### src/rtl/reg_bank_arbiter.sv
// ---------------------------------------------------------------------------
// reg_bank_arbiter
//
// Round-robin write arbiter for two producers sharing a small bank of
// enable-D flip-flop registers. At most one write is granted per cycle; the
// winner sees a one-cycle ack, and the registered one-hot enable and data
// bus drive the bank one edge later. The bank itself lives inside this
// module, so this block is the only source of its enables.
//
// Ports:
//   clk                 single clock, rising-edge
//   reset_n             asynchronous active-low reset
//   req0/addr0/wdata0   write request, target register and data, requester 0
//   req1/addr1/wdata1   write request, target register and data, requester 1
//   ack0/ack1           one-cycle grant pulse to the winning requester
//   en                  registered one-hot bank enable (all zero when idle)
//   d                   registered bank write data (holds when idle)
//   last_grant          requester that most recently won (0 or 1)
//   raddr               read address
//   rdata               combinational read of bank[raddr], 0 if out of range
// ---------------------------------------------------------------------------
module reg_bank_arbiter #(
  parameter int WIDTH = 8,
  parameter int NREG  = 4,
  parameter int AW    = 2
) (
  input  logic             clk,
  input  logic             reset_n,
  input  logic             req0,
  input  logic [AW-1:0]    addr0,
  input  logic [WIDTH-1:0] wdata0,
  input  logic             req1,
  input  logic [AW-1:0]    addr1,
  input  logic [WIDTH-1:0] wdata1,
  output logic             ack0,
  output logic             ack1,
  output logic [NREG-1:0]  en,
  output logic [WIDTH-1:0] d,
  output logic             last_grant,
  input  logic [AW-1:0]    raddr,
  output logic [WIDTH-1:0] rdata
);

  localparam logic [1:0] IDLE = 2'd0;
  localparam logic [1:0] G0   = 2'd1;
  localparam logic [1:0] G1   = 2'd2;

  logic [1:0]       state;
  logic [1:0]       state_next;
  logic             elig0;
  logic             elig1;
  logic [NREG-1:0]  dec0;
  logic [NREG-1:0]  dec1;
  logic [WIDTH-1:0] bank [NREG];

  // The acks are decoded straight from the registered state, so they carry
  // no combinational path from the request inputs.
  assign ack0 = (state == G0);
  assign ack1 = (state == G1);

  // A requester still seeing its own ack is holding req only until it
  // samples that ack, so it must not be granted again on this edge.
  assign elig0 = req0 & ~ack0;
  assign elig1 = req1 & ~ack1;

  // Address decode per requester. Addresses at or above NREG match no bit,
  // which yields an all-zero enable: the write is acked but lands nowhere.
  always_comb begin
    dec0 = '0;
    dec1 = '0;
    for (int i = 0; i < NREG; i++) begin
      if (addr0 == AW'(i)) dec0[i] = 1'b1;
      if (addr1 == AW'(i)) dec1[i] = 1'b1;
    end
  end

  // Round-robin choice: on contention the requester that did not win last
  // time gets the grant.
  always_comb begin
    state_next = IDLE;
    if (elig0 && elig1) begin
      state_next = last_grant ? G0 : G1;
    end else if (elig0) begin
      state_next = G0;
    end else if (elig1) begin
      state_next = G1;
    end
  end

  // Enable and data are loaded on the same edge that enters a grant state,
  // so they line up with the ack cycle. In idle the enable drops but the
  // data bus keeps its last value.
  always_ff @(posedge clk or negedge reset_n) begin
    if (!reset_n) begin
      state      <= IDLE;
      en         <= '0;
      d          <= '0;
      last_grant <= 1'b1;
    end else begin
      state <= state_next;
      case (state_next)
        G0: begin
          en         <= dec0;
          d          <= wdata0;
          last_grant <= 1'b0;
        end
        G1: begin
          en         <= dec1;
          d          <= wdata1;
          last_grant <= 1'b1;
        end
        default: begin
          en <= '0;
        end
      endcase
    end
  end

  // The bank: each register is an enable-D flop fed by the shared data bus.
  // A reset that arrives during a grant clears en/d and the bank together,
  // so the pending write never lands.
  always_ff @(posedge clk or negedge reset_n) begin
    if (!reset_n) begin
      for (int i = 0; i < NREG; i++) begin
        bank[i] <= '0;
      end
    end else begin
      for (int i = 0; i < NREG; i++) begin
        if (en[i]) bank[i] <= d;
      end
    end
  end

  // Read port; out-of-range read addresses match nothing and return zero.
  always_comb begin
    rdata = '0;
    for (int i = 0; i < NREG; i++) begin
      if (raddr == AW'(i)) rdata = bank[i];
    end
  end

endmodule

### config.mk
export PLATFORM = asap7
export DESIGN_NAME = reg_bank_arbiter
export DESIGN_NICKNAME = d
export VERILOG_FILES = /design/src/rtl/reg_bank_arbiter.sv
export SDC_FILE = /design/constraint.sdc
export NUM_CORES = 1
export LEC_CHECK = 0
export BUFFER_PORTS_ARGS = -buffer_cell BUFx3_ASAP7_75t_R
export CORE_AREA = 1 1 8.6 10.2
export CORNER = BC
export CTS_CLUSTER_SIZE = 28
export DETAILED_ROUTE_END_ITERATION = 10
export DIE_AREA = 0 0 9.6 11.2
export GPL_TIMING_DRIVEN = 0
export PLACE_DENSITY = 0.85
export SKIP_LAST_GASP = 1
export SYNTH_ARGS = -nofsm -noshare
export SYNTH_HDL_FRONTEND = slang
export SYNTH_SLANG_ARGS = --single-unit
### constraint.sdc
# times in ps, capacitances in fF
create_clock -name clk -period 200 [get_ports clk]
set_input_delay 30 -clock clk [delete_from_list [all_inputs] [get_ports clk]]
set_output_delay 30 -clock clk [all_outputs]
set_load 3 [all_outputs]
### asap7_excerpts/config.mk
# From asap7/config.mk (excerpt)
# The design's config.mk overrides what is set with ?=.
export DONT_USE_CELLS          = *x1p*_ASAP7* *xp*_ASAP7*
export DONT_USE_CELLS          += SDF* ICG*
export IO_PLACER_H             ?= M4
export IO_PLACER_V             ?= M5
export PLACE_DENSITY ?= 0.60
export MIN_ROUTING_LAYER       ?= M2
export MIN_CLK_ROUTING_LAYER   ?= M4
export MAX_ROUTING_LAYER       ?= M7
### asap7_excerpts/tech.lef
# From asap7/lef/asap7_tech_1x_201209.lef (excerpt)
LAYER M1
  TYPE ROUTING ;
  DIRECTION VERTICAL ;
  PITCH 0.036 ;
  WIDTH 0.018 ;
END M1
LAYER M2
  TYPE ROUTING ;
  DIRECTION HORIZONTAL ;
  WIDTH 0.018 ;
  PITCH 0.045 0.036 ;
END M2
LAYER M3
  TYPE ROUTING ;
  DIRECTION VERTICAL ;
  PITCH 0.036 ;
  WIDTH 0.018 ;
END M3
LAYER M4
  TYPE ROUTING ;
  DIRECTION HORIZONTAL ;
  PITCH 0.048 ;
  WIDTH 0.024 ;
END M4
LAYER M5
  TYPE ROUTING ;
  DIRECTION VERTICAL ;
  PITCH 0.048 ;
  WIDTH 0.024 ;
END M5
LAYER M6
  TYPE ROUTING ;
  DIRECTION HORIZONTAL ;
  PITCH 0.064 ;
  WIDTH 0.032 ;
END M6
LAYER M7
  TYPE ROUTING ;
  DIRECTION VERTICAL ;
  PITCH 0.064 ;
  WIDTH 0.032 ;
  TYPE ROUTING ;
  DIRECTION VERTICAL ;
END M7
# From asap7/lef/asap7sc7p5t_28_R_1x_220121a.lef (excerpt)
SITE asap7sc7p5t
  CLASS CORE ;
  SIZE 0.054 BY 0.270 ;
END asap7sc7p5t
### asap7_excerpts/setRC.tcl
# From asap7/setRC.tcl (excerpt)
# kohm/um and fF/um, for estimates until the routed wires are extracted.
set_layer_rc -layer M2 -resistance 4.62311E-02 -capacitance 1.84542E-01
set_layer_rc -layer M3 -resistance 3.63251E-02 -capacitance 1.53955E-01
set_layer_rc -layer M4 -resistance 2.03083E-02 -capacitance 1.89434E-01
set_layer_rc -layer M5 -resistance 1.93005E-02 -capacitance 1.71593E-01
set_layer_rc -layer M6 -resistance 1.18619E-02 -capacitance 1.76146E-01
set_layer_rc -layer M7 -resistance 1.25311E-02 -capacitance 1.47030E-01
set_wire_rc -signal -resistance 3.23151E-02 -capacitance 1.73323E-01
set_wire_rc -clock -resistance 5.13971E-02 -capacitance 1.44549E-01
### asap7_excerpts/cells.lib
/* Parts of the Liberty data used for synthesis and timing (excerpt, values as in the source). It
   holds, for a selection of cell families, the type with the most total area after synthesis (run
   1). Some cells of the worst setup path after synthesis (run 1) are included. Some of that path's
   arcs have their delay table, with only the index points near the path's slews and loads. Of an
   arc's conditions, only those that set its delay on the path are kept. Units and nominal
   conditions, the same in each file, are given once. Other cells, attributes and tables are
   omitted. */
/* asap7/lib/NLDM/asap7sc7p5t_AO_RVT_FF_nldm_211120.lib.gz */
library (asap7sc7p5t_AO_RVT_FF_nldm_211120) {
  delay_model : table_lookup;
  capacitive_load_unit (1,ff);
  leakage_power_unit : "1pW";
  time_unit : "1ps";
  voltage_unit : "1V";
  input_threshold_pct_fall : 50;
  input_threshold_pct_rise : 50;
  nom_temperature : 0;
  nom_voltage : 0.77;
  output_threshold_pct_fall : 50;
  output_threshold_pct_rise : 50;
  slew_lower_threshold_pct_fall : 10;
  slew_lower_threshold_pct_rise : 10;
  slew_upper_threshold_pct_fall : 90;
  slew_upper_threshold_pct_rise : 90;
  operating_conditions (PVT_0P77V_0C) {
    process : 1;
    temperature : 0;
    voltage : 0.77;
  }
  lu_table_template (delay_template_7x7_x1) {
    variable_1 : input_net_transition;
    variable_2 : total_output_net_capacitance;
  }
  cell (AO22x2_ASAP7_75t_R) {
    area : 0.1458;
    pin (Y) {
      direction : output;
      function : "(A1 * A2) + (B1 * B2)";
      max_capacitance : 92.16;
      timing () {
        related_pin : "A2";
        timing_sense : positive_unate;
        timing_type : combinational;
        when : "(A1 * !B1 * !B2)";
        cell_rise (delay_template_7x7_x1) {
          index_1 ("20, 40, 80");
          index_2 ("1.44, 2.88");
          values ( \
            "21.1913, 23.7005", \
            "25.5894, 28.1751", \
            "31.5055, 34.1831" \
          );
        }
      }
    }
    pin (A1) {
      direction : input;
      capacitance : 0.572704;
    }
    pin (A2) {
      direction : input;
      capacitance : 0.622443;
    }
    pin (B1) {
      direction : input;
      capacitance : 0.609381;
    }
    pin (B2) {
      direction : input;
      capacitance : 0.648766;
    }
  }
}
/* asap7/lib/NLDM/asap7sc7p5t_INVBUF_RVT_FF_nldm_220122.lib.gz */
library (asap7sc7p5t_INVBUF_RVT_FF_nldm_211120) {
  lu_table_template (delay_template_7x7_x1) {
    variable_1 : input_net_transition;
    variable_2 : total_output_net_capacitance;
  }
  cell (BUFx4f_ASAP7_75t_R) {
    area : 0.11664;
    pin (Y) {
      direction : output;
      function : "A";
      max_capacitance : 184.32;
      timing () {
        related_pin : "A";
        timing_sense : positive_unate;
        timing_type : combinational;
        cell_fall (delay_template_7x7_x1) {
          index_1 ("5, 10, 20, 40");
          index_2 ("5.76, 11.52");
          values ( \
            "15.0062, 18.7808", \
            "16.6978, 20.4654", \
            "19.7144, 23.497", \
            "24.4244, 28.3201" \
          );
        }
      }
    }
    pin (A) {
      direction : input;
      capacitance : 1.08995;
    }
  }
  cell (INVx3_ASAP7_75t_R) {
    area : 0.0729;
    pin (Y) {
      direction : output;
      function : "!A";
      max_capacitance : 92.16;
      timing () {
        related_pin : "A";
        timing_sense : negative_unate;
        timing_type : combinational;
        cell_fall (delay_template_7x7_x1) {
          index_1 ("40, 80");
          index_2 ("1.44, 2.88");
          values ( \
            "7.5174, 10.3766", \
            "9.16174, 12.9761" \
          );
        }
      }
    }
    pin (A) {
      direction : input;
      capacitance : 1.95945;
    }
  }
}
/* asap7/lib/NLDM/asap7sc7p5t_OA_RVT_FF_nldm_211120.lib.gz */
library (asap7sc7p5t_OA_RVT_FF_nldm_211120) {
  cell (OA21x2_ASAP7_75t_R) {
    area : 0.10206;
    leakage_power () {
      value : 118.393;
    }
    pin (Y) {
      direction : output;
      function : "(A1 * B) + (A2 * B)";
      max_capacitance : 92.16;
    }
    pin (A1) {
      direction : input;
      capacitance : 0.618357;
    }
    pin (A2) {
      direction : input;
      capacitance : 0.64849;
    }
    pin (B) {
      direction : input;
      capacitance : 0.636321;
    }
  }
}
/* asap7/lib/NLDM/asap7sc7p5t_SIMPLE_RVT_FF_nldm_211120.lib.gz */
library (asap7sc7p5t_SIMPLE_RVT_FF_nldm_250407) {
  cell (NAND2x1_ASAP7_75t_R) {
    area : 0.08748;
    cell_leakage_power : 73.0228;
    leakage_power () {
      value : 73.0228;
    }
    pin (Y) {
      direction : output;
      function : "(!A) + (!B)";
      max_capacitance : 46.08;
    }
    pin (A) {
      direction : input;
      capacitance : 1.07898;
    }
    pin (B) {
      direction : input;
      capacitance : 1.08055;
    }
  }
}
/* asap7/lib/NLDM/asap7sc7p5t_SEQ_RVT_FF_nldm_220123.lib */
library (asap7sc7p5t_SEQ_RVT_FF_nldm_220123) {
  lu_table_template (delay_template_7x7) {
    variable_1 : input_net_transition;
    variable_2 : total_output_net_capacitance;
  }
  cell (DFFASRHQNx1_ASAP7_75t_R) {
    area : 0.37908;
    leakage_power () {
      value : 190.671;
    }
    pin (QN) {
      direction : output;
      function : "IQN";
      max_capacitance : 46.08;
      timing () {
        related_pin : "CLK";
        timing_sense : non_unate;
        timing_type : rising_edge;
        cell_rise (delay_template_7x7) {
          index_1 ("5, 10");
          index_2 ("2.88, 5.76");
          values ( \
            "46.3054, 55.9834", \
            "47.8334, 57.5094" \
          );
        }
      }
    }
    pin (CLK) {
      direction : input;
      capacitance : 0.503152;
    }
    pin (D) {
      direction : input;
      capacitance : 0.623429;
    }
    pin (RESETN) {
      direction : input;
      capacitance : 0.802909;
    }
    pin (SETN) {
      direction : input;
      capacitance : 1.16446;
    }
    ff (IQN,IQNN) {
      clear : "!SETN";
      clocked_on : "CLK";
      next_state : "!D";
      preset : "!RESETN";
    }
  }
}
==> Use of the excerpt's cells after synthesis (run 1) <==
{ "synth_cells_by_type": {"columns": ["cell_type", "count", "total_area_um2"], "rows": [
  ["DFFASRHQNx1", 47, 17.817],
  ["NAND2x1", 40, 3.499],
  ["OA21x2", 33, 3.368],
  ["AO22x2", 8, 1.166],
  ["INVx3", 2, 0.146],
  ["BUFx4f", 1, 0.117],
  ["other types (16)", 138, 11.474],
  ["all cells", 269, 37.587]
]} }

==> Worst setup path after synthesis (run 1), arc by arc <==
Ideal clock, no wire load.
{ "synth_path_start": {"path_kind": "register to register", "launch_clock_arrival_ps": 0.0} }
{ "synth_path_arcs": {"columns": ["cell_type", "arc", "edge_in_out", "in_slew_ps", "load_cap_fF", "arc_delay_ps"], "rows": [
  ["DFFASRHQNx1", "CLK->QN", "rise->rise", 0.0, 5.49, 53.5],
  ["INVx3", "A->Y", "rise->fall", 42.3, 2.68, 10.1],
  ["BUFx4f", "A->Y", "fall->fall", 12.9, 5.79, 17.6],
  ["OR3x1", "C->Y", "fall->fall", 10.6, 2.67, 26.9],
  ["OAI21x1", "B->Y", "fall->rise", 18.0, 4.92, 14.6],
  ["AO22x2", "A2->Y", "rise->rise", 34.8, 0.62, 23.0]
]} }
{ "synth_capture": {"arrival_time_ps": 145.8, "t_required_ps": 185.3, "slack_ps": 39.4} }

==> summary.txt, run 1 <==
Route
  – First-pass detailed-route iteration total: 4
  – WL/cell: 1.67 um
  – M2 wire length: 231 um
  – Final ANT Viol Nets: 0
  – Post-route DRC: 0
  – Vias per cell: 6.19
  – Initial DRC count: between 100 and 150
  – WL final: about 730 um
  – WL M3: 389 um
  – Vias: between 2000 and 3000
  – M4 WL: 79 um

Timing
  – Relative slew slack: 60.0%
  – Final hold violations: 0
  – # setup viols final: 0
  – Clk_skew: between 3 and 4 ps
  – Worst-Margin Slew: 128 ps
  – Tcrit/Tclk final: 96.9%
  – Max-slew violation count: 0
  – Setup TNS: 0 ps
  – Tmin final: ~190 ps
  – Fmax: 5160 MHz
  – Min Hold Slack: a little over 7 ps
  – RSZ-0062 raised after global routing: no

Floorplanning
  – Die Wd: 9.60 um
  – Number of I/O pins: 49
  – Core Box Area: between 60 and 70 um^2
  – Die height: approximately 11 um
  – Total die area: 108 um^2
  – Placement row count: 33
  – Initial Util: roughly 56%

Power and ir drop
  – Leakage: 0.0233 uW
  – Pwr dens: 36700 mW/mm^2
  – Max IR drop VDD: roughly 7100 uV
  – Tot Pwr: 1710 uW

Finish
  – Finished Layout Cells: roughly 440
  – Share of layout cells above drive strength 1: 42.0%
  – Nets: 397
  – Diodes inserted: 0
  – Area growth from synthesis to layout: 23.9%

GRT
  – Largest net degree at the start of global routing: 48
  – Wire length of the first global-routing pass: 1.21 mm
  – Vias in the first global route: 2609
  – All-Layer GR Usage: 8.90%
  – Total grt overflow: 0

Placement
  – Dpl cells: 428
  – Detailed placer's ending HPWL: 560 um
  – Port bufs: 47
  – RD Place Congestion: 0.572

Clock tree
  – CTS tree: done
  – Clock sinks: 47
  – Worst skew pair latency: 40 ps
  – Resized cells post-CTS: 0
  – CTS Root Cell: BUFx2
  – Clock buffer depth: 2
  – H-Tree Depth: 2
  – CTS Buf Count: 5
  – Worst-path clk slew: 28 ps

Flow run
  – Max-cap viol count: 0

Synth
  – Mean Syn Cell Area: 0.140 um^2
  – Post-synthesis cell count: 269
  – Distinct cells, synth: 22
  – YS warnings: 1
  – Post-Syn Area: 37.6 um^2
  – Synth Register Bits: 47
  – Sequential share of the synthesized area: 47.4%

Critical path
  – Crit path max fanout: 10
  – Critical R2R Launch: state[0]
  – CP Data Required Time: 170 ps
  – Crit. Startpoint: en[2]
  – FF-to-FF End: d[5]
  – CP Class: flip-flop to primary output
  – R2R Setup Slk: 32 ps
  – CP arrival: 164 ps
  – Worst R2R Path Depth: 5
  – Startpoint Class: flip-flop
  – Critical Path End Type: primary output

Hold path
  – HP Class: primary input to async pin

Outcome
  – Status: finished, final reports clean
==> worst max-delay path: stages (launching register included) <==
cell	delay, ps
DFFASRHQNx1	42
BUFx2	25
BUFx2	29
INVx1	10
BUFx3	15
==> sequential cells by signal, indices dropped and copies added (netlist names) <==
register	cells
bank	32
d	8
en	4
state	2
last_grant	1
==> cells by family after synthesis <==
family	after synthesis	synth area share (%)
AOI/OAI and AO/OA	90	26.2
other	1	0.116
buffers and inverters	57	8.77
DFF	47	47.4
and+or+nand+nor	74	17.5
==> synthesized netlist by cell type <==
master,count,area share (%)
AO21x1,17,4.0
BUFx6f,2,0.78
AO21x2,3,0.81
AND3x1,1,0.23
AO33x2,1,0.39
DFFASRHQNx1,47,47
OA31x2,1,0.58
NAND2x2,1,0.39
OA211x2,25,7.8
INVx1,36,4.2
TIEHIx1,1,0.12
NOR2x1,8,1.9
OAI21x1,2,0.62
AO22x2,8,3.1
INVx3,2,0.39
OA21x2,33,9.0
OR3x1,17,4.0
BUFx2,16,3.1
AND2x2,6,1.4
BUFx4f,1,0.31
NAND2x1,40,9.3
NOR2x2,1,0.39
==> cells in the final DEF (no fill, tap or decap), drive strengths merged, types with 9 or more instances in the layout <==
master,Yosys,layout
INV,38,38
NAND2,41,41
DFFASRHQN,47,47
BUF,19,75
OR3,17,17
NOR2,9,9
OA211,25,25
AO21,20,20
OA21,33,33
TIEHI,1,47
==> metal layers <==
metal	part of all wire, %	GRT usage, %	up-vias
M5	4.1	2.82	0
M4	11	2.46	32
M7	0	0	-
M3	53	19.1	182
M6	0	0	0
M1	-	-	1049
M2	32	18.9	1440
==> worst max-delay path by stage <==
stage          endpoint  slack, ps
2_1_floorplan      d[0]         39
3_3_place_gp   rdata[2]         29
3_5_place_dp   rdata[6]         29
4_1_cts            ack0          4
5_1_grt           en[2]          1
6_report          en[2]          6
==> stage by stage <==
step	utilization (%)	setup WS [ps]	area, um^2
3_3_place_gp	67.7	29.1	45.6
3_5_place_dp	67.7	28.5	45.6
6_report	69.2	6.19	46.6
5_1_grt	69.2	1.32	46.6
4_1_cts	68.9	4.03	46.4
2_1_floorplan	-	39.4	39.6
==> area by class of cell <==
| type | count | area, um^2 |
|---|---|---|
| tap | 66 | 1.92 |
| multi-input combinational | 164 | 16.4 |
| timing repair buffer | 50 | 4.36 |
| clock buffer | 7 | 0.773 |
| tie | 47 | 2.06 |
| fill | 374 | 20.8 |
| sequential | 47 | 17.8 |
| inverter | 38 | 1.72 |
| buffer | 18 | 1.50 |
==> power breakdown <==
part           internal (uW)  leakage (uW)  total [uW]  switching, uW
Combinational            430        0.0170         807            377
Sequential               584       0.00564         707            123
Clock                   90.3      0.000598         197            107
==> what timing repair did <==
item                       CTS  global route
hold endpoints to repair     0             1
setup buffers                0             2
hold buffers                 0             1
setup endpoints to repair    0             2
(Power assumes the default switching activity.)
==> inputs of run 2 (changes only) <==
--- a/config.mk
+++ b/config.mk
@@ -12,7 +12,7 @@
 export DETAILED_ROUTE_END_ITERATION = 10
 export DIE_AREA = 0 0 9.6 11.2
 export GPL_TIMING_DRIVEN = 0
-export PLACE_DENSITY = 0.85
+export PLACE_DENSITY = 0.78
 export SKIP_LAST_GASP = 1
 export SYNTH_ARGS = -nofsm -noshare
 export SYNTH_HDL_FRONTEND = slang
==> run 2 against run 1 <==
Critical path depth stayed put. Utilization is 0.45 points lower. Routed wire length is 6.7% lower. Fmax is 0.32% lower. Clock-buffer cell count stayed put. First-iteration DRC count is 60% lower. Flip-flop and latch count stayed put. Register-to-register slack worse by 8 ps. Cell count is 0.69% lower. Setup slack worse by 0.61 ps. Sequential power hardly changed. Largest power group unchanged.
==> summary.txt, run 2 (synthesis results as in run 1) <==
Outcome
  – Status: finished, final reports clean

Clock tree
  – Worst skew pair latency: 40 ps
  – H-Tree Depth: 2
  – CTS Root Cell: BUFx2
  – Clock buffer depth: 2
  – Clock sinks: 47
  – Worst-path clk slew: 31 ps
  – CTS tree: done
  – Resized cells post-CTS: 0
  – CTS Buf Count: 5

GRT
  – All-Layer GR Usage: 8.75%
  – Wire length of the first global-routing pass: 1.20 mm
  – Largest net degree at the start of global routing: 48
  – Total grt overflow: 0
  – Vias in the first global route: 2647

Critical path
  – FF-to-FF End: d[7]
  – Worst R2R Path Depth: 5
  – Critical R2R Launch: state[0]
  – Crit. Startpoint: state[0]
  – Critical Path, Cell by Cell: INVx3, BUFx4f, AND2x2, BUFx3
  – Critical Path End Type: primary output
  – Slowest-stage cell, CP: DFFASRHQNx1
  – CP arrival: 164 ps
  – Startpoint Class: flip-flop
  – Buffers & Inverters on Critical Path: 3
  – Crit path max fanout: 10
  – R2R Setup Slk: 24 ps
  – CP Class: flip-flop to primary output
  – Crit path max-delay family: flip-flops
  – CP max stage delay: around 60 ps
  – Worst path depth: 4
  – CP Capture Point: ack0
  – CP Data Required Time: around 170 ps

Floorplanning
  – Number of I/O pins: 49
  – Die Wd: 9.60 um
  – Die height: 11.2 um
  – Initial Util: 55.8%
  – Total die area: 108 um^2
  – Placement row count: 33
  – Core Box Area: 67.4 um^2

Timing
  – Fmax: 5140 MHz
  – Tcrit/Tclk final: 97.2%
  – Relative slew slack: ~65%
  – Min Hold Slack: between 0.5 and 0.6 ps
  – # setup viols final: 0
  – Clk_skew: 3.92 ps
  – Final hold violations: 0
  – Post-layout worst setup margin: 5.58 ps
  – Setup TNS: 0 ps
  – Worst-Margin Slew: 113 ps
  – Tmin final: 194 ps
  – RSZ-0062 raised after global routing: yes
  – Max-slew violation count: 0

Finish
  – Commonest cells after routing, fill and taps aside: BUFx3 (49), DFFASRHQNx1 (47), TIEHIx1 (47)
  – Nets: between 300 and 400
  – Diodes inserted: 0
  – Max FFs per register: 32
  – Fillers: 386
  – Register Area: approximately 18 um^2
  – Most common cell after layout, fill and taps aside: BUFx3
  – Share of layout cells above drive strength 1: between 40% and 50%
  – Largest reg by FF count: bank
  – Finished Layout Cells: ~430
  – Biggest regs: bank x32, d x8, en x4
  – Final instance area: 46.3 um^2
  – Multi-input logic area: 16.4 um^2
  – Area growth from synthesis to layout: 23.1%

Route
  – WL final: a little under 700 um
  – WL/cell: 1.57 um
  – First-pass detailed-route iteration total: 3
  – Vias per cell: 6.03
  – Final ANT Viol Nets: 0
  – Initial DRC count: 43
  – Vias: ~2600
  – Post-route DRC: 0

Power and ir drop
  – Sw Pwr: around 600 uW
  – Max IR drop VDD: 6570 uV
  – Switching Fraction: 35.7%
  – Part of the power in registers: 41.8%
  – Internal power: between 1000 and 1500 uW
  – Pwr dens: 36600 mW/mm^2
  – Leakage: 0.0230 uW
  – Clk pwr share: 11.2%
  – Gate power share: 47.0%

Placement
  – Dpl cells: roughly 430
  – Placed Area: about 46 um^2
  – Dpl ws: around 27 ps
  – Port bufs: 47
  – RD Place Congestion: between 0.5 and 0.6
  – Detailed placer's ending HPWL: roughly 560 um

Flow run
  – Max-cap viol count: 0

Hold path
  – HP Class: primary input to async pin
## run 2: through the flow
stage	total power (uW)	util [%]
2_1_floorplan	1330	-
3_3_place_gp	1510	67.7
3_5_place_dp	1520	67.7
4_1_cts	1700	68.9
5_1_grt	1750	68.7
6_report	1690	68.7
## run 2: final cells by class
type	instances	area share, %
sequential	47	38.5
multi-input combinational	164	35.5
timing repair buffer	49	9.26
tie	47	4.44
tap	66	4.16
inverter	38	3.72
buffer	15	2.77
clock buffer	7	1.45
clock inverter	1	0.189
## run 2: worst min path at each step
stage,start,endpoint,slack [ps]
after global placement,bank[3],bank[3],47
final,reset_n,bank[19],0.6
after global routing,reset_n,bank[19],3
after detailed placement,bank[3],bank[3],47
after floorplan,reset_n,last_grant,4
after CTS,reset_n,bank[19],2
## run 2: power by group through the flow
stage | registers (uW) | clock network (uW) | logic (uW)
after floorplan | 704 | 0 | 629
after global placement | 718 | 0 | 790
after CTS | 708 | 192 | 800
after global routing | 717 | 201 | 836
after detailed placement | 720 | 0 | 798
final | 707 | 190 | 795
## run 2: timing repair
action | 4_1_cts | 5_1_grt
hold buffers | 0 | 0
endpoints found under the setup margin | 0 | 5
setup buffers | 0 | 2
## run 2: worst reg2reg max path, stage by stage, from the launching register on
cell	delay, ps
DFFASRHQNx1	60
INVx3	11
BUFx4f	18
OR3x1	30
OAI21x1	18
AO22x2	26
## run 2: routing by layer
| metal | track usage, % | up-vias | routed length (um) | part of all wire, % |
|---|---|---|---|---|
| M1 | - | 1042 | - | - |
| M6 | 0 | 0 | 0 | 0 |
| M7 | 0 | - | 0 | 0 |
| M4 | 2.46 | 26 | 61 | 8.9 |
| M5 | 2.78 | 0 | 26 | 3.8 |
| M2 | 18.2 | 1406 | 247 | 36 |
| M3 | 19.1 | 143 | 347 | 51 |
==> inputs of run 3 (changes only) <==
--- a/config.mk
+++ b/config.mk
@@ -5,14 +5,15 @@
 export SDC_FILE = /design/constraint.sdc
 export NUM_CORES = 1
 export LEC_CHECK = 0
+export ABC_AREA = 1
 export BUFFER_PORTS_ARGS = -buffer_cell BUFx3_ASAP7_75t_R
-export CORE_AREA = 1 1 8.6 10.2
+export CORE_AREA = 1 1 10.5 12.6
 export CORNER = BC
 export CTS_CLUSTER_SIZE = 28
 export DETAILED_ROUTE_END_ITERATION = 10
-export DIE_AREA = 0 0 9.6 11.2
+export DIE_AREA = 0 0 11.5 13.6
 export GPL_TIMING_DRIVEN = 0
-export PLACE_DENSITY = 0.78
+export PLACE_DENSITY = 0.53
 export SKIP_LAST_GASP = 1
 export SYNTH_ARGS = -nofsm -noshare
 export SYNTH_HDL_FRONTEND = slang
==> run 3 against run 2 <==
Clock-buffer cell count shrank 2. Setup slack lost 0.21 ps. Critical endpoint is now en[0]. Clock power is essentially flat. Cell count grew 5.3%. Largest cell class unchanged. Sequential power shrank 17%. Non-clock buffer count grew 1. Total power shrank 22%. Flip-flop and latch count is the same. Fmax shrank 0.11%.
==> summary.txt, run 3 <==
Outcome
  – Status: finished, final reports clean

Synth
  – Mean Syn Cell Area: 0.140 um^2
  – Synth area leaders: DFFASRHQNx1 (48%), NOR2x1 (12%), AO21x1 (7.8%)
  – Sequential share of the synthesized area: about half
  – Commonest cells post-synth: NOR2x1 (52), DFFASRHQNx1 (47), INVx1 (42)
  – YS warnings: 1
  – Asr flop ratio synth: 100%
  – Post-Syn Area: roughly 37 um^2
  – Yosys top cell area share: between 40% and 50%
  – Post-synth top flop: DFFASRHQNx1
  – Synth Register Bits: 47
  – Distinct cells, synth: 23
  – Cell taking the most area after synthesis: DFFASRHQNx1
  – Post-synthesis cell count: 264
  – Top-count cell post-synth: NOR2x1

Critical path
  – Worst path depth: 3
  – CP arrival: between 150 and 200 ps
  – Worst R2R Path Depth: 7
  – Critical Path End Type: primary output
  – CP Capture Point: en[0]
  – Crit path max-delay family: buffers and inverters
  – Slowest-stage cell, CP: DFFASRHQNx1
  – CP max stage delay: 51 ps
  – R2R Setup Slk: 21 ps
  – Critical R2R Launch: state[1]
  – CP Class: flip-flop to primary output
  – Startpoint Class: flip-flop
  – Crit. Startpoint: en[0]
  – FF-to-FF End: d[6]
  – Buffers & Inverters on Critical Path: 3
  – Critical Path, Cell by Cell: INVx2, BUFx2, BUFx3
  – Crit path max fanout: 10
  – CP Data Required Time: ~170 ps

Power and ir drop
  – Pwr dens: 28200 mW/mm^2
  – Leakage: between 0.02 and 0.025 uW
  – Tot Pwr: 1320 uW
  – Max IR drop VDD: 7780 uV
  – Switching Fraction: 38.0%
  – Gate power share: 41.4%
  – Sw Pwr: 503 uW
  – Part of the power in registers: 44.3%
  – Clk pwr share: 14.3%
  – Internal power: ~820 uW

Finish
  – Fillers: 609
  – Share of layout cells above drive strength 1: 28.4%
  – Commonest cells after routing, fill and taps aside: NOR2x1 (52), BUFx3 (50), DFFASRHQNx1 (47), TIEHIx1 (47), INVx1 (40)
  – Largest reg by FF count: bank
  – Area growth from synthesis to layout: 27.1%
  – Final instance area: approximately 47 um^2
  – Nets: 398
  – Most common cell after layout, fill and taps aside: NOR2x1
  – Max FFs per register: 32
  – Biggest regs: bank x32, d x8, en x4
  – Diodes inserted: 0

Clock tree
  – Worst-path clk slew: just under 20 ps
  – Clock sinks: 47
  – H-Tree Depth: 2
  – CTS Buf Count: 5
  – CTS Root Cell: BUFx4
  – Worst skew pair latency: 44 ps
  – Clock buffer depth: 2
  – CTS tree: done

Timing
  – Relative slew slack: 65.7%
  – Min Hold Slack: 3.71 ps
  – Fmax: 5140 MHz
  – Clk_skew: between 3 and 4 ps
  – Final hold violations: 0
  – Max-slew violation count: 0
  – Tmin final: 195 ps
  – RSZ-0062 raised after global routing: yes
  – Tcrit/Tclk final: just under 100%
  – # setup viols final: 0
  – Post-layout worst setup margin: 5.36 ps
  – Worst-Margin Slew: 110 ps

GRT
  – Largest net degree at the start of global routing: 48
  – Vias in the first global route: 2440
  – All-Layer GR Usage: under 10%
  – Wire length of the first global-routing pass: ~1.1 mm
  – Total grt overflow: 0

Route
  – Vias: 2421
  – WL final: 666 um
  – Final ANT Viol Nets: 0
  – First-pass detailed-route iteration total: 2
  – Initial DRC count: 42
  – Vias per cell: 5.30
  – Post-route DRC: 0
  – WL/cell: 1.46 um

Placement
  – RD Place Congestion: around 0.54
  – Port bufs: 48
  – Dpl ws: 4.96 ps
  – Detailed placer's ending HPWL: 556 um
  – Placed Area: 45.6 um^2

Flow run
  – Max-cap viol count: 0

Floorplanning
  – Core Box Area: 107 um^2
  – Die height: 13.6 um
  – Die Wd: 11.5 um
  – Total die area: between 150 and 200 um^2
  – Number of I/O pins: 49
  – Initial Util: 34.5%
  – Placement row count: 42

Hold path
  – HP Class: primary input to flip-flop
run 3: changes by cell type after synthesis, moves of 12 or more:
cell     previous run  this run
NOR2x1              8        52
OA211x2            25         0
AO21x1             17        33
AOI22x1             0        12
OAI21x1             2        14
OA21x2             33         7
NAND2x1            40        13
OR3x1              17         0
run 3: worst min path at each step:
stage | startpoint | endpoint | slack [ps] | cells past startpoint
after floorplan | reset_n | last_grant | 4 | 0
after CTS | addr0[1] | en[1] | 2 | 4
after global routing | addr1[1] | en[0] | 3 | 3
final | addr0[1] | en[1] | 4 | 4
after global placement | wdata0[7] | d[7] | 44 | 3
after detailed placement | wdata0[0] | d[0] | 44 | 3
run 3: repair_timing:
item                                   in CTS  in global routing
setup buffers                               0                  1
resized for setup                           2                  1
hold buffers                                9                  0
setup endpoints to repair                   3                  4
endpoints found under the hold margin       9                  0
run 3: layout make-up:
type	count	area, um^2	area share (%)
clock buffers	5	0.510	1.09
inverters	46	2.13	4.53
clock inverters	3	0.233	0.497
plain buffers	7	0.787	1.68
flip-flops and latches	47	17.8	38.0
repair buffers	58	4.94	10.5
tie cells	47	2.06	4.38
well taps	84	2.45	5.22
multi-input cells	160	16.0	34.1
run 3: kinds of logic (layout without fill, tap and decap cells):
family / count (synthesis) / in the layout / synth area share (%)
AOI/OAI and AO/OA: 73 / 73 / 21.2
other: 1 / 47 / 0.118
and+or+nand+nor: 87 / 87 / 22.1
DFF: 47 / 47 / 48.2
buffers and inverters: 56 / 119 / 8.41
run 3: power groups by stage:
stage	clock [uW]	sequential [uW]	combinational, uW
final	189	585	548
after global routing	203	593	579
after CTS	195	586	554
after detailed placement	0	596	549
after global placement	0	593	548
after floorplan	0	584	425
run 3: stage by stage:
step	util (%)	setup TNS, ps	instances
after floorplan	-	0	310
after global placement	42.5	0	442
after detailed placement	42.5	0	442
after CTS	43.8	0	458
after global routing	43.8	-1.46	457
final	43.8	0	457
run 3: worst reg2reg max path: cells and delay by family, from the launching register on:
family / cells / stage delay [ps]
AND/OR/NAND/NOR: 1 / 16
flip-flops: 1 / 61
buffers and inverters: 3 / 44
AO/OA/AOI/OAI: 3 / 49
run 3: metal layers:
| metal | share of wire [%] | routed length (um) | global-route usage [%] | vias up |
|---|---|---|---|---|
| M1 | - | - | - | 995 |
| M2 | 39 | 260 | 11.4 | 1299 |
| M3 | 51 | 338 | 12.2 | 95 |
| M4 | 5.9 | 39 | 1.88 | 32 |
| M5 | 4.1 | 27 | 2.04 | 0 |
| M6 | 0 | 0 | 0 | 0 |
| M7 | 0 | 0 | 0 | - |
